<file path="config.mk">
export PLATFORM = ihp-sg13g2
export DESIGN_NAME = wb_master_arbiter
export DESIGN_NICKNAME = d
export VERILOG_FILES = /design/src/rtl/wb_master_arbiter.sv
export SDC_FILE = /design/constraint.sdc
export NUM_CORES = 1
export LEC_CHECK = 0
export BUFFER_PORTS_ARGS = -buffer_cell sg13g2_buf_2
export CAP_MARGIN = 20
export CORE_MARGIN = 22
export CORE_UTILIZATION = 49
export CTS_CLUSTER_SIZE = 7
export DETAILED_ROUTE_END_ITERATION = 12
export HOLD_SLACK_MARGIN = 0.02
export PLACE_DENSITY = 0.81
export SKIP_LAST_GASP = 1
export SYNTH_ARGS = -nofsm -noshare
export SYNTH_HDL_FRONTEND = slang
export SYNTH_SLANG_ARGS = --single-unit
export TNS_END_PERCENT = 20
</file>
<file path="constraint.sdc">
create_clock -name wb_clk -period 1.2 [get_ports wb_clk]
set_input_delay 0.12 -clock wb_clk [delete_from_list [all_inputs] [get_ports wb_clk]]
set_output_delay 0.12 -clock wb_clk [all_outputs]
set_load 0.02 [all_outputs]
</file>
<file path="src/rtl/wb_master_arbiter.sv">
// wb_master_arbiter
//   Shares one single-transfer Wishbone master between NUM_REQ local
//   requesters. A winner is picked in IDLE (round-robin by default), its
//   request fields are latched onto the m_* bus, m_start is pulsed once, and
//   the transfer is tracked until ack/err. The winner then gets a one-cycle
//   done or err pulse, and reads also load rdata. The grant is released once
//   the master reports inactive.
//
//   Build option: define WB_ARB_FIXED_PRIO_EN to use fixed priority, where the
//   lowest index wins and no round-robin pointer exists.
//
// Ports
//   wb_clk, wb_rst_n        clock, asynchronous active-low reset
//   req / req_addr / req_sel / req_we / req_wdata
//                           per-requester request level and packed fields
//                           (requester i occupies slice i of each bus)
//   gnt                     one-hot grant, held for the whole transaction
//   done / err              one-cycle completion / error pulse to the winner
//   rdata                   read data of the last successful read
//   m_start, m_address, m_selection, m_write, m_data_wr
//                           command side of the shared master
//   m_data_rd, m_active, m_ack, m_err
//                           status side of the shared master
module wb_master_arbiter #(
  parameter int NUM_REQ = 4,
  parameter int dw      = 32,
  parameter int aw      = 32
) (
  input  logic                 wb_clk,
  input  logic                 wb_rst_n,
  input  logic [NUM_REQ-1:0]   req,
  input  logic [NUM_REQ*aw-1:0] req_addr,
  input  logic [NUM_REQ*4-1:0] req_sel,
  input  logic [NUM_REQ-1:0]   req_we,
  input  logic [NUM_REQ*dw-1:0] req_wdata,
  output logic [NUM_REQ-1:0]   gnt,
  output logic [NUM_REQ-1:0]   done,
  output logic [NUM_REQ-1:0]   err,
  output logic [dw-1:0]        rdata,
  output logic                 m_start,
  output logic [aw-1:0]        m_address,
  output logic [3:0]           m_selection,
  output logic                 m_write,
  output logic [dw-1:0]        m_data_wr,
  input  logic [dw-1:0]        m_data_rd,
  input  logic                 m_active,
  input  logic                 m_ack,
  input  logic                 m_err
);

  localparam int PW = $clog2(NUM_REQ);

  typedef enum logic [1:0] {IDLE, START, BUSY, DRAIN} state_t;

  state_t              state_reg, state_next;
  logic [NUM_REQ-1:0]  gnt_reg, gnt_next;
  logic [NUM_REQ-1:0]  done_reg, done_next;
  logic [NUM_REQ-1:0]  err_reg, err_next;
  logic [dw-1:0]       rdata_reg, rdata_next;
  logic                start_reg, start_next;
  logic [aw-1:0]       addr_reg, addr_next;
  logic [3:0]          sel_reg, sel_next;
  logic                we_reg, we_next;
  logic [dw-1:0]       wdata_reg, wdata_next;

  // Unpacked views of the packed request buses.
  logic [aw-1:0] addr_arr  [NUM_REQ];
  logic [3:0]    sel_arr   [NUM_REQ];
  logic [dw-1:0] wdata_arr [NUM_REQ];

  generate
    for (genvar gi = 0; gi < NUM_REQ; gi++) begin : g_unpack
      assign addr_arr[gi]  = req_addr[gi*aw +: aw];
      assign sel_arr[gi]   = req_sel[gi*4 +: 4];
      assign wdata_arr[gi] = req_wdata[gi*dw +: dw];
    end
  endgenerate

  logic          win_found;
  logic [PW-1:0] win_idx;

`ifdef WB_ARB_FIXED_PRIO_EN
  // Scan downwards so the lowest asserted index is the last one written.
  always_comb begin
    win_found = |req;
    win_idx   = '0;
    for (int k = NUM_REQ - 1; k >= 0; k--) begin
      if (req[PW'(k)]) win_idx = PW'(k);
    end
  end
`else
  logic [PW-1:0] ptr_reg, ptr_next;

  // Search starts one past the previous winner and wraps, so the previous
  // winner is considered last.
  always_comb begin
    logic [PW-1:0] cand;
    win_found = 1'b0;
    win_idx   = '0;
    cand      = '0;
    for (int k = 1; k <= NUM_REQ; k++) begin
      cand = PW'((int'(ptr_reg) + k) % NUM_REQ);
      if (!win_found && req[cand]) begin
        win_found = 1'b1;
        win_idx   = cand;
      end
    end
  end
`endif

  always_comb begin
    state_next = state_reg;
    gnt_next   = gnt_reg;
    done_next  = '0;
    err_next   = '0;
    start_next = 1'b0;
    rdata_next = rdata_reg;
    addr_next  = addr_reg;
    sel_next   = sel_reg;
    we_next    = we_reg;
    wdata_next = wdata_reg;
`ifndef WB_ARB_FIXED_PRIO_EN
    ptr_next   = ptr_reg;
`endif
    case (state_reg)
      IDLE: begin
        if (win_found) begin
          gnt_next   = {{(NUM_REQ-1){1'b0}}, 1'b1} << win_idx;
          addr_next  = addr_arr[win_idx];
          sel_next   = sel_arr[win_idx];
          we_next    = req_we[win_idx];
          wdata_next = wdata_arr[win_idx];
          // m_start is registered, so it is raised on entry to START.
          start_next = 1'b1;
`ifndef WB_ARB_FIXED_PRIO_EN
          ptr_next   = win_idx;
`endif
          state_next = START;
        end
      end
      START: state_next = BUSY;
      BUSY: begin
        // Error (or retry) takes precedence over a coincident ack.
        if (m_err) begin
          err_next   = gnt_reg;
          state_next = DRAIN;
        end else if (m_ack) begin
          done_next  = gnt_reg;
          if (!we_reg) rdata_next = m_data_rd;
          state_next = DRAIN;
        end
      end
      DRAIN: begin
        if (!m_active) begin
          gnt_next   = '0;
          state_next = IDLE;
        end
      end
      default: state_next = IDLE;
    endcase
  end

  always_ff @(posedge wb_clk or negedge wb_rst_n) begin
    if (!wb_rst_n) begin
      state_reg <= IDLE;
      gnt_reg   <= '0;
      done_reg  <= '0;
      err_reg   <= '0;
      start_reg <= 1'b0;
      rdata_reg <= '0;
      addr_reg  <= '0;
      sel_reg   <= '0;
      we_reg    <= 1'b0;
      wdata_reg <= '0;
`ifndef WB_ARB_FIXED_PRIO_EN
      ptr_reg   <= PW'(NUM_REQ - 1);
`endif
    end else begin
      state_reg <= state_next;
      gnt_reg   <= gnt_next;
      done_reg  <= done_next;
      err_reg   <= err_next;
      start_reg <= start_next;
      rdata_reg <= rdata_next;
      addr_reg  <= addr_next;
      sel_reg   <= sel_next;
      we_reg    <= we_next;
      wdata_reg <= wdata_next;
`ifndef WB_ARB_FIXED_PRIO_EN
      ptr_reg   <= ptr_next;
`endif
    end
  end

  assign gnt         = gnt_reg;
  assign done        = done_reg;
  assign err         = err_reg;
  assign rdata       = rdata_reg;
  assign m_start     = start_reg;
  assign m_address   = addr_reg;
  assign m_selection = sel_reg;
  assign m_write     = we_reg;
  assign m_data_wr   = wdata_reg;

endmodule
</file>
### After elaboration in Yosys (flattened, before gate mapping)

Cells that the tools add are included.
Widths: inputs -> output; s select.

* register bits after elaboration: 118
* word-level logic and storage cells: 85

* shifts and indexed selects: 1
* $add $sub $neg: 4
* reductions and logical operators: 12
* multiplexer cells: 42
* equality and inequality tests: 6
* bitwise gates (word level): 3
* magnitude comparators: 6

Operator list (number)
* $bmux 32 s2: 2
* $mux 32: 4
* $mux 4: 9
* $mux 2: 8
* $lt 2x3->1 const B: 5
* $mux 1: 11
* $bmux 1 s2: 5
* $bmux 4 s2: 1
* $pmux 2 s4: 1
* $pmux 4 s2: 1
* $reduce_and 3->1: 2
* $add 2x1->2 const B: 2
* $add 2x2->2 const B: 2
* $eq 2x2->1 const B: 2
* $ne 2x2->1 const B: 2
* $reduce_and 4->1: 1
* $shl 1x2->4 const A: 1
* $ge 3x3->1 const B: 1
* $logic_and 1x1->1: 3
* $logic_not 1->1: 3
* $ne 3x3->1 const B: 1
* $not 2->3: 1
* $eq 2x1->1 const B: 1
* $logic_not 2->1: 1
* 3 further kinds: 4

### Depth between registers and ports, before layout

* depth in word-level cells: 17
* depth in mapped cells: 11

### Worst setup path after synthesis

Ideal clock, no wire load.

* kind: reg-to-reg
* start: reg ptr_reg[0]
* end: reg addr_reg[20] (netlist: m_address[20])
* setup time: 0.119 ns
* stages on the path, launching flop included: 9
* data required time: 1.081 ns
* slack: 0.109 ns
* arrival time: 0.972 ns
* cells stage by stage: dfrbpq_1 -> buf_8 -> and2_2 -> o21ai_1 -> nand3_1 -> buf_4 -> buf_16 -> mux2_1 -> a21o_1

* cells in the longest elaborated chain, start to end: 17

Ends and longest elaborated chain
* from (decl): RTL line 92 `logic [PW-1:0] ptr_reg, ptr_next;`
* from (signal assigned): RTL line 176 `ptr_reg <= PW'(NUM_REQ - 1);`
* from (signal assigned): RTL line 190 `ptr_reg <= ptr_next;`
* $add 2x1->2: RTL line 102 `cand = PW'((int'(ptr_reg) + k) % NUM_REQ);`
* $bmux 1 s2: RTL line 103 `if (!win_found && req[cand]) begin`
* $mux 1 (not written as such): RTL line 103
* $mux 1: RTL line 103
* $logic_not 1->1: RTL line 103
* $logic_and 1x1->1: RTL line 103
* $mux 1: RTL line 103
* $logic_not 1->1: RTL line 103
* $logic_and 1x1->1: RTL line 103
* $mux 1: RTL line 103
* $logic_not 1->1: RTL line 103
* $logic_and 1x1->1: RTL line 103
* $mux 2: RTL line 103
* $not 2->3 (not written as such): RTL line 129 `addr_next = addr_arr[win_idx];`
* $bmux 32 s2: RTL line 129
* $mux 32 (not written as such) (2 in a row): RTL line 129
* to (signal assigned): RTL line 185 `addr_reg <= addr_next;`
* to (decl): RTL line 61 `logic [aw-1:0] addr_reg, addr_next;`

Several ways; a longest one is shown, not always the timed one. The select of a mux whose other input is x is not followed.
A chain may end at the register's enable or synchronous reset.

### Worst setup path after layout

* start: reg ptr_reg[0]
* end: reg wdata_reg[15] (netlist: m_data_wr[15])

* cells in the longest elaborated chain, start to end: 17

Ends and longest elaborated chain
* $add 2x1->2: RTL line 102
* $bmux 1 s2: RTL line 103
* $mux 1 (not written as such): RTL line 103
* $mux 1: RTL line 103
* $logic_not 1->1: RTL line 103
* $logic_and 1x1->1: RTL line 103
* $mux 1: RTL line 103
* $logic_not 1->1: RTL line 103
* $logic_and 1x1->1: RTL line 103
* $mux 1: RTL line 103
* $logic_not 1->1: RTL line 103
* $logic_and 1x1->1: RTL line 103
* $mux 2: RTL line 103
* $not 2->3 (not written as such): RTL line 132 `wdata_next = wdata_arr[win_idx];`
* $bmux 32 s2: RTL line 132
* $mux 32 (not written as such) (2 in a row): RTL line 132
* to (signal assigned): RTL line 188 `wdata_reg <= wdata_next;`
* to (decl): RTL line 64 `logic [dw-1:0] wdata_reg, wdata_next;`

Several ways; a longest one is shown, not always the timed one. The select of a mux whose other input is x is not followed.

==> impl_metrics.tcl <==
set metrics [dict create \
    fin_area_mm2 0.0231 \
    worstHoldStart "req_addr[58]" \
    wl_metal4_mm 4.63 \
    cts_buffer_depth 3 \
    period_needed_ps 1330 \
    ios 431 \
    grt_setup_unrepaired "yes" \
    ant_nets 0 \
    place_congestion 0.655 \
    area_delta_synth_final_pct 57.0 \
    relSlewSlack_pct 88.0 \
    fmax_mhz 751 \
    die-height_um 217 \
    p_leak_uw 0.652 \
    place_hpwl_mm 40.2 \
    cts_sinks 118 \
    via_per_inst 6.33 \
    violations "max-fanout violations, negative setup slack" \
    rrSetupSlack_ps -130 \
    crit_path_start_kind "register" \
    fin_util_pct 78.7 \
    worstPathArrival_ps 1590 \
    num_rows 45 \
    initial_core_util_pct 50.1 \
    drv_slew 0 \
    metal2Wirelength_mm 27.8 \
    vias 10500 \
    root_buffer "buf_8" \
    grt_antenna_before_repair 0 \
    die_area_mm2 0.0472 \
    place_area_mm2 0.0194 \
    wl_metal3_mm 25.2 \
    wl_mm 57.9 \
    synth_cell_types 30 \
    num_tap_cells 0 \
    synth_nets 1284 \
    synth-seq-cells 118 \
    skew_ps 16.0 \
    grt.total_usage_pct 15.3 \
    rr_worst_depth 8 \
    core_mm2 0.0294 \
    grt_remaining_overflow 0 \
    final-instance-count-excl-fill 1664 \
    ys_warn_count 1 \
    die_w_um 217 \
    holdPathStages 4 \
    min_path_type "in2reg" \
    r2r-start "ptr_reg[0]$_DFFE_PN1P_" \
    worst_slack_ps -132 \
    dp_cells 1494 \
    peakVddDrop_v 0.0216 \
    cts_tree "built" \
    wl_per_cell_um 34.8 \
    setup_viol 76 \
    hold_slack_ps 33.9 \
    io_buffers 430 \
    pwr_density_cell_mw_per_mm2 1050 \
    hold_path_end "m_address[26]$_DFFE_PN0P_" \
    htreeDepth 5 \
    syn_area_per_cell_um2 15.2 \
    clkSlewWorstSetupHoldPaths_ps 30 \
    max_cap_viol_count 0 \
    route.detailed.drc 0 \
    n_fill_cell 1128 \
    critical_path_class "reg2reg" \
    ys.flop_type "dfrbpq_1" \
    worstMarginPinSlew_ps 300 \
    fin_crit_sh_pct 111 \
    layout-drive-gt1-share_pct 36.7 \
    status "complete, but fails checks" \
    worstPathRequired_ps 1460 \
    regToRegEndpoint "m_data_wr[15]$_DFFE_PN0P_" \
    fin_nets 1973 \
    diodes 0 \
    cp-end-kind "register" \
    first_pass_iters 5 \
    crit_start "ptr_reg[0]$_DFFE_PN1P_" \
    numCtsBuffers 49 \
    worstPathMaxFanout 7 \
    drv_fanout 1 \
    yosysSeqAreaShare_pct 39.3 \
    grt_max_degree 17 \
    grt_pass1_vias 9938 \
    syn_area_mm2 0.0147 \
    dr.first_iter.drc_count 1003 \
    grt_pass1_wl_mm 80.2 \
    insertion_delay_ps 380 \
    synth_cells 967 \
    hold_viol 0 \
]
[cells in the final DEF, fill, tap and decap left out, drive strengths merged, types with 40 or more instances in the layout]
cell,n
buf,693
o21ai,136
dfrbpq,118
dlygate4sd3,89
nor2,79
and2,73
mux2,71
inv,48
a21oi,46
nor2b,44
nand2,41
a21o,40
[power breakdown]
group	switching [uW]	total, uW	internal [uW]
Combinational	5490	10500	5020
Sequential	653	8070	7420
Clock	1730	5700	3970
Total	7880	24300	16400
[synthesized netlist by cell type (3+ instances only)]
cell type / count / area, um^2
a22oi_1: 35 / 380
a21o_1: 39 / 495
o21ai_1: 136 / 1230
inv_1: 37 / 201
buf_8: 18 / 425
buf_16: 4 / 181
buf_1: 22 / 160
buf_4: 21 / 305
a221oi_1: 39 / 566
a21oi_2: 3 / 43.5
nand2_1: 41 / 298
nand2b_1: 34 / 308
nand3_1: 39 / 354
nor2b_1: 44 / 399
and2_1: 72 / 653
mux2_1: 71 / 1290
or2_1: 3 / 27.2
buf_2: 30 / 272
a21oi_1: 43 / 390
dfrbpq_1: 118 / 5780
nor2_1: 77 / 559
nor3_1: 32 / 290
[worst max path at each step]
| stage | endpoint | slack, ps | cells past startpoint |
|---|---|---|---|
| 3_5_place_dp | m_address[2]$_DFFE_PN0P_ | -230 | 9 |
| 2_1_floorplan | m_address[20]$_DFFE_PN0P_ | 110 | 8 |
| 6_report | m_data_wr[15]$_DFFE_PN0P_ | -130 | 8 |
| 4_1_cts | m_data_wr[8]$_DFFE_PN0P_ | -40 | 8 |
| 3_3_place_gp | m_address[29]$_DFFE_PN0P_ | -70 | 8 |
| 5_1_grt | m_data_wr[4]$_DFFE_PN0P_ | -160 | 8 |
[metal layers]
metal   part of all wire, %  GRT usage [%]  up-vias
Metal4                  8.0           1.46       26
Metal5                 0.51          0.161        -
Metal2                   48           37.6     4959
Metal1                    -              -     4874
Metal3                   43           23.5      666
[critical path, cell delays in order (launching register included)]
cell and delay, ps:
dfrbpq_2 200, buf_8 80, a21o_1 120, a21oi_2 90, buf_8 110, buf_16 80, a221oi_1 270, a21oi_1 140
a21o_1 130
[metrics by stage]
stage / TNS, ps / total power (uW) / setup WS (ps)
after global placement: -1730 / 16800 / -73.0
after detailed placement: -6000 / 17100 / -232
after CTS: -472 / 23100 / -43.2
final: -3370 / 24300 / -132
after global routing: -7720 / 25300 / -158
after floorplan: 0 / 13600 / 109
[timing repair]
action                                 4_1_cts  5_1_grt
hold buffers                                88        1
pin swaps                                    4       23
setup buffers                                3       19
gates resized for setup                      9       45
endpoints found under the hold margin       88        1
gates cloned                                 0        0
setup endpoints to repair                   69       98
[layout make-up]
cell class                      count  area, um^2  area share [%]
Timing Repair Buffer              733        8140            35.2
Sequential cell                   118        5780            25.0
Clock inverter                     10        54.4           0.235
Multi-Input combinational cell    716        7420            32.1
Inverter                           38         220           0.950
Clock buffer                       49        1500            6.51
[kinds of logic after synthesis]
kind of cell           count (synthesis)  synth area share (%)
AND/OR/NAND/NOR                      349                  20.2
multiplexers                          71                  8.75
buffers and inverters                133                  10.6
flip-flops                           118                  39.3
AO/OA/AOI/OAI                        296                  21.2
Note: power is estimated with default switching activity, not from simulation.
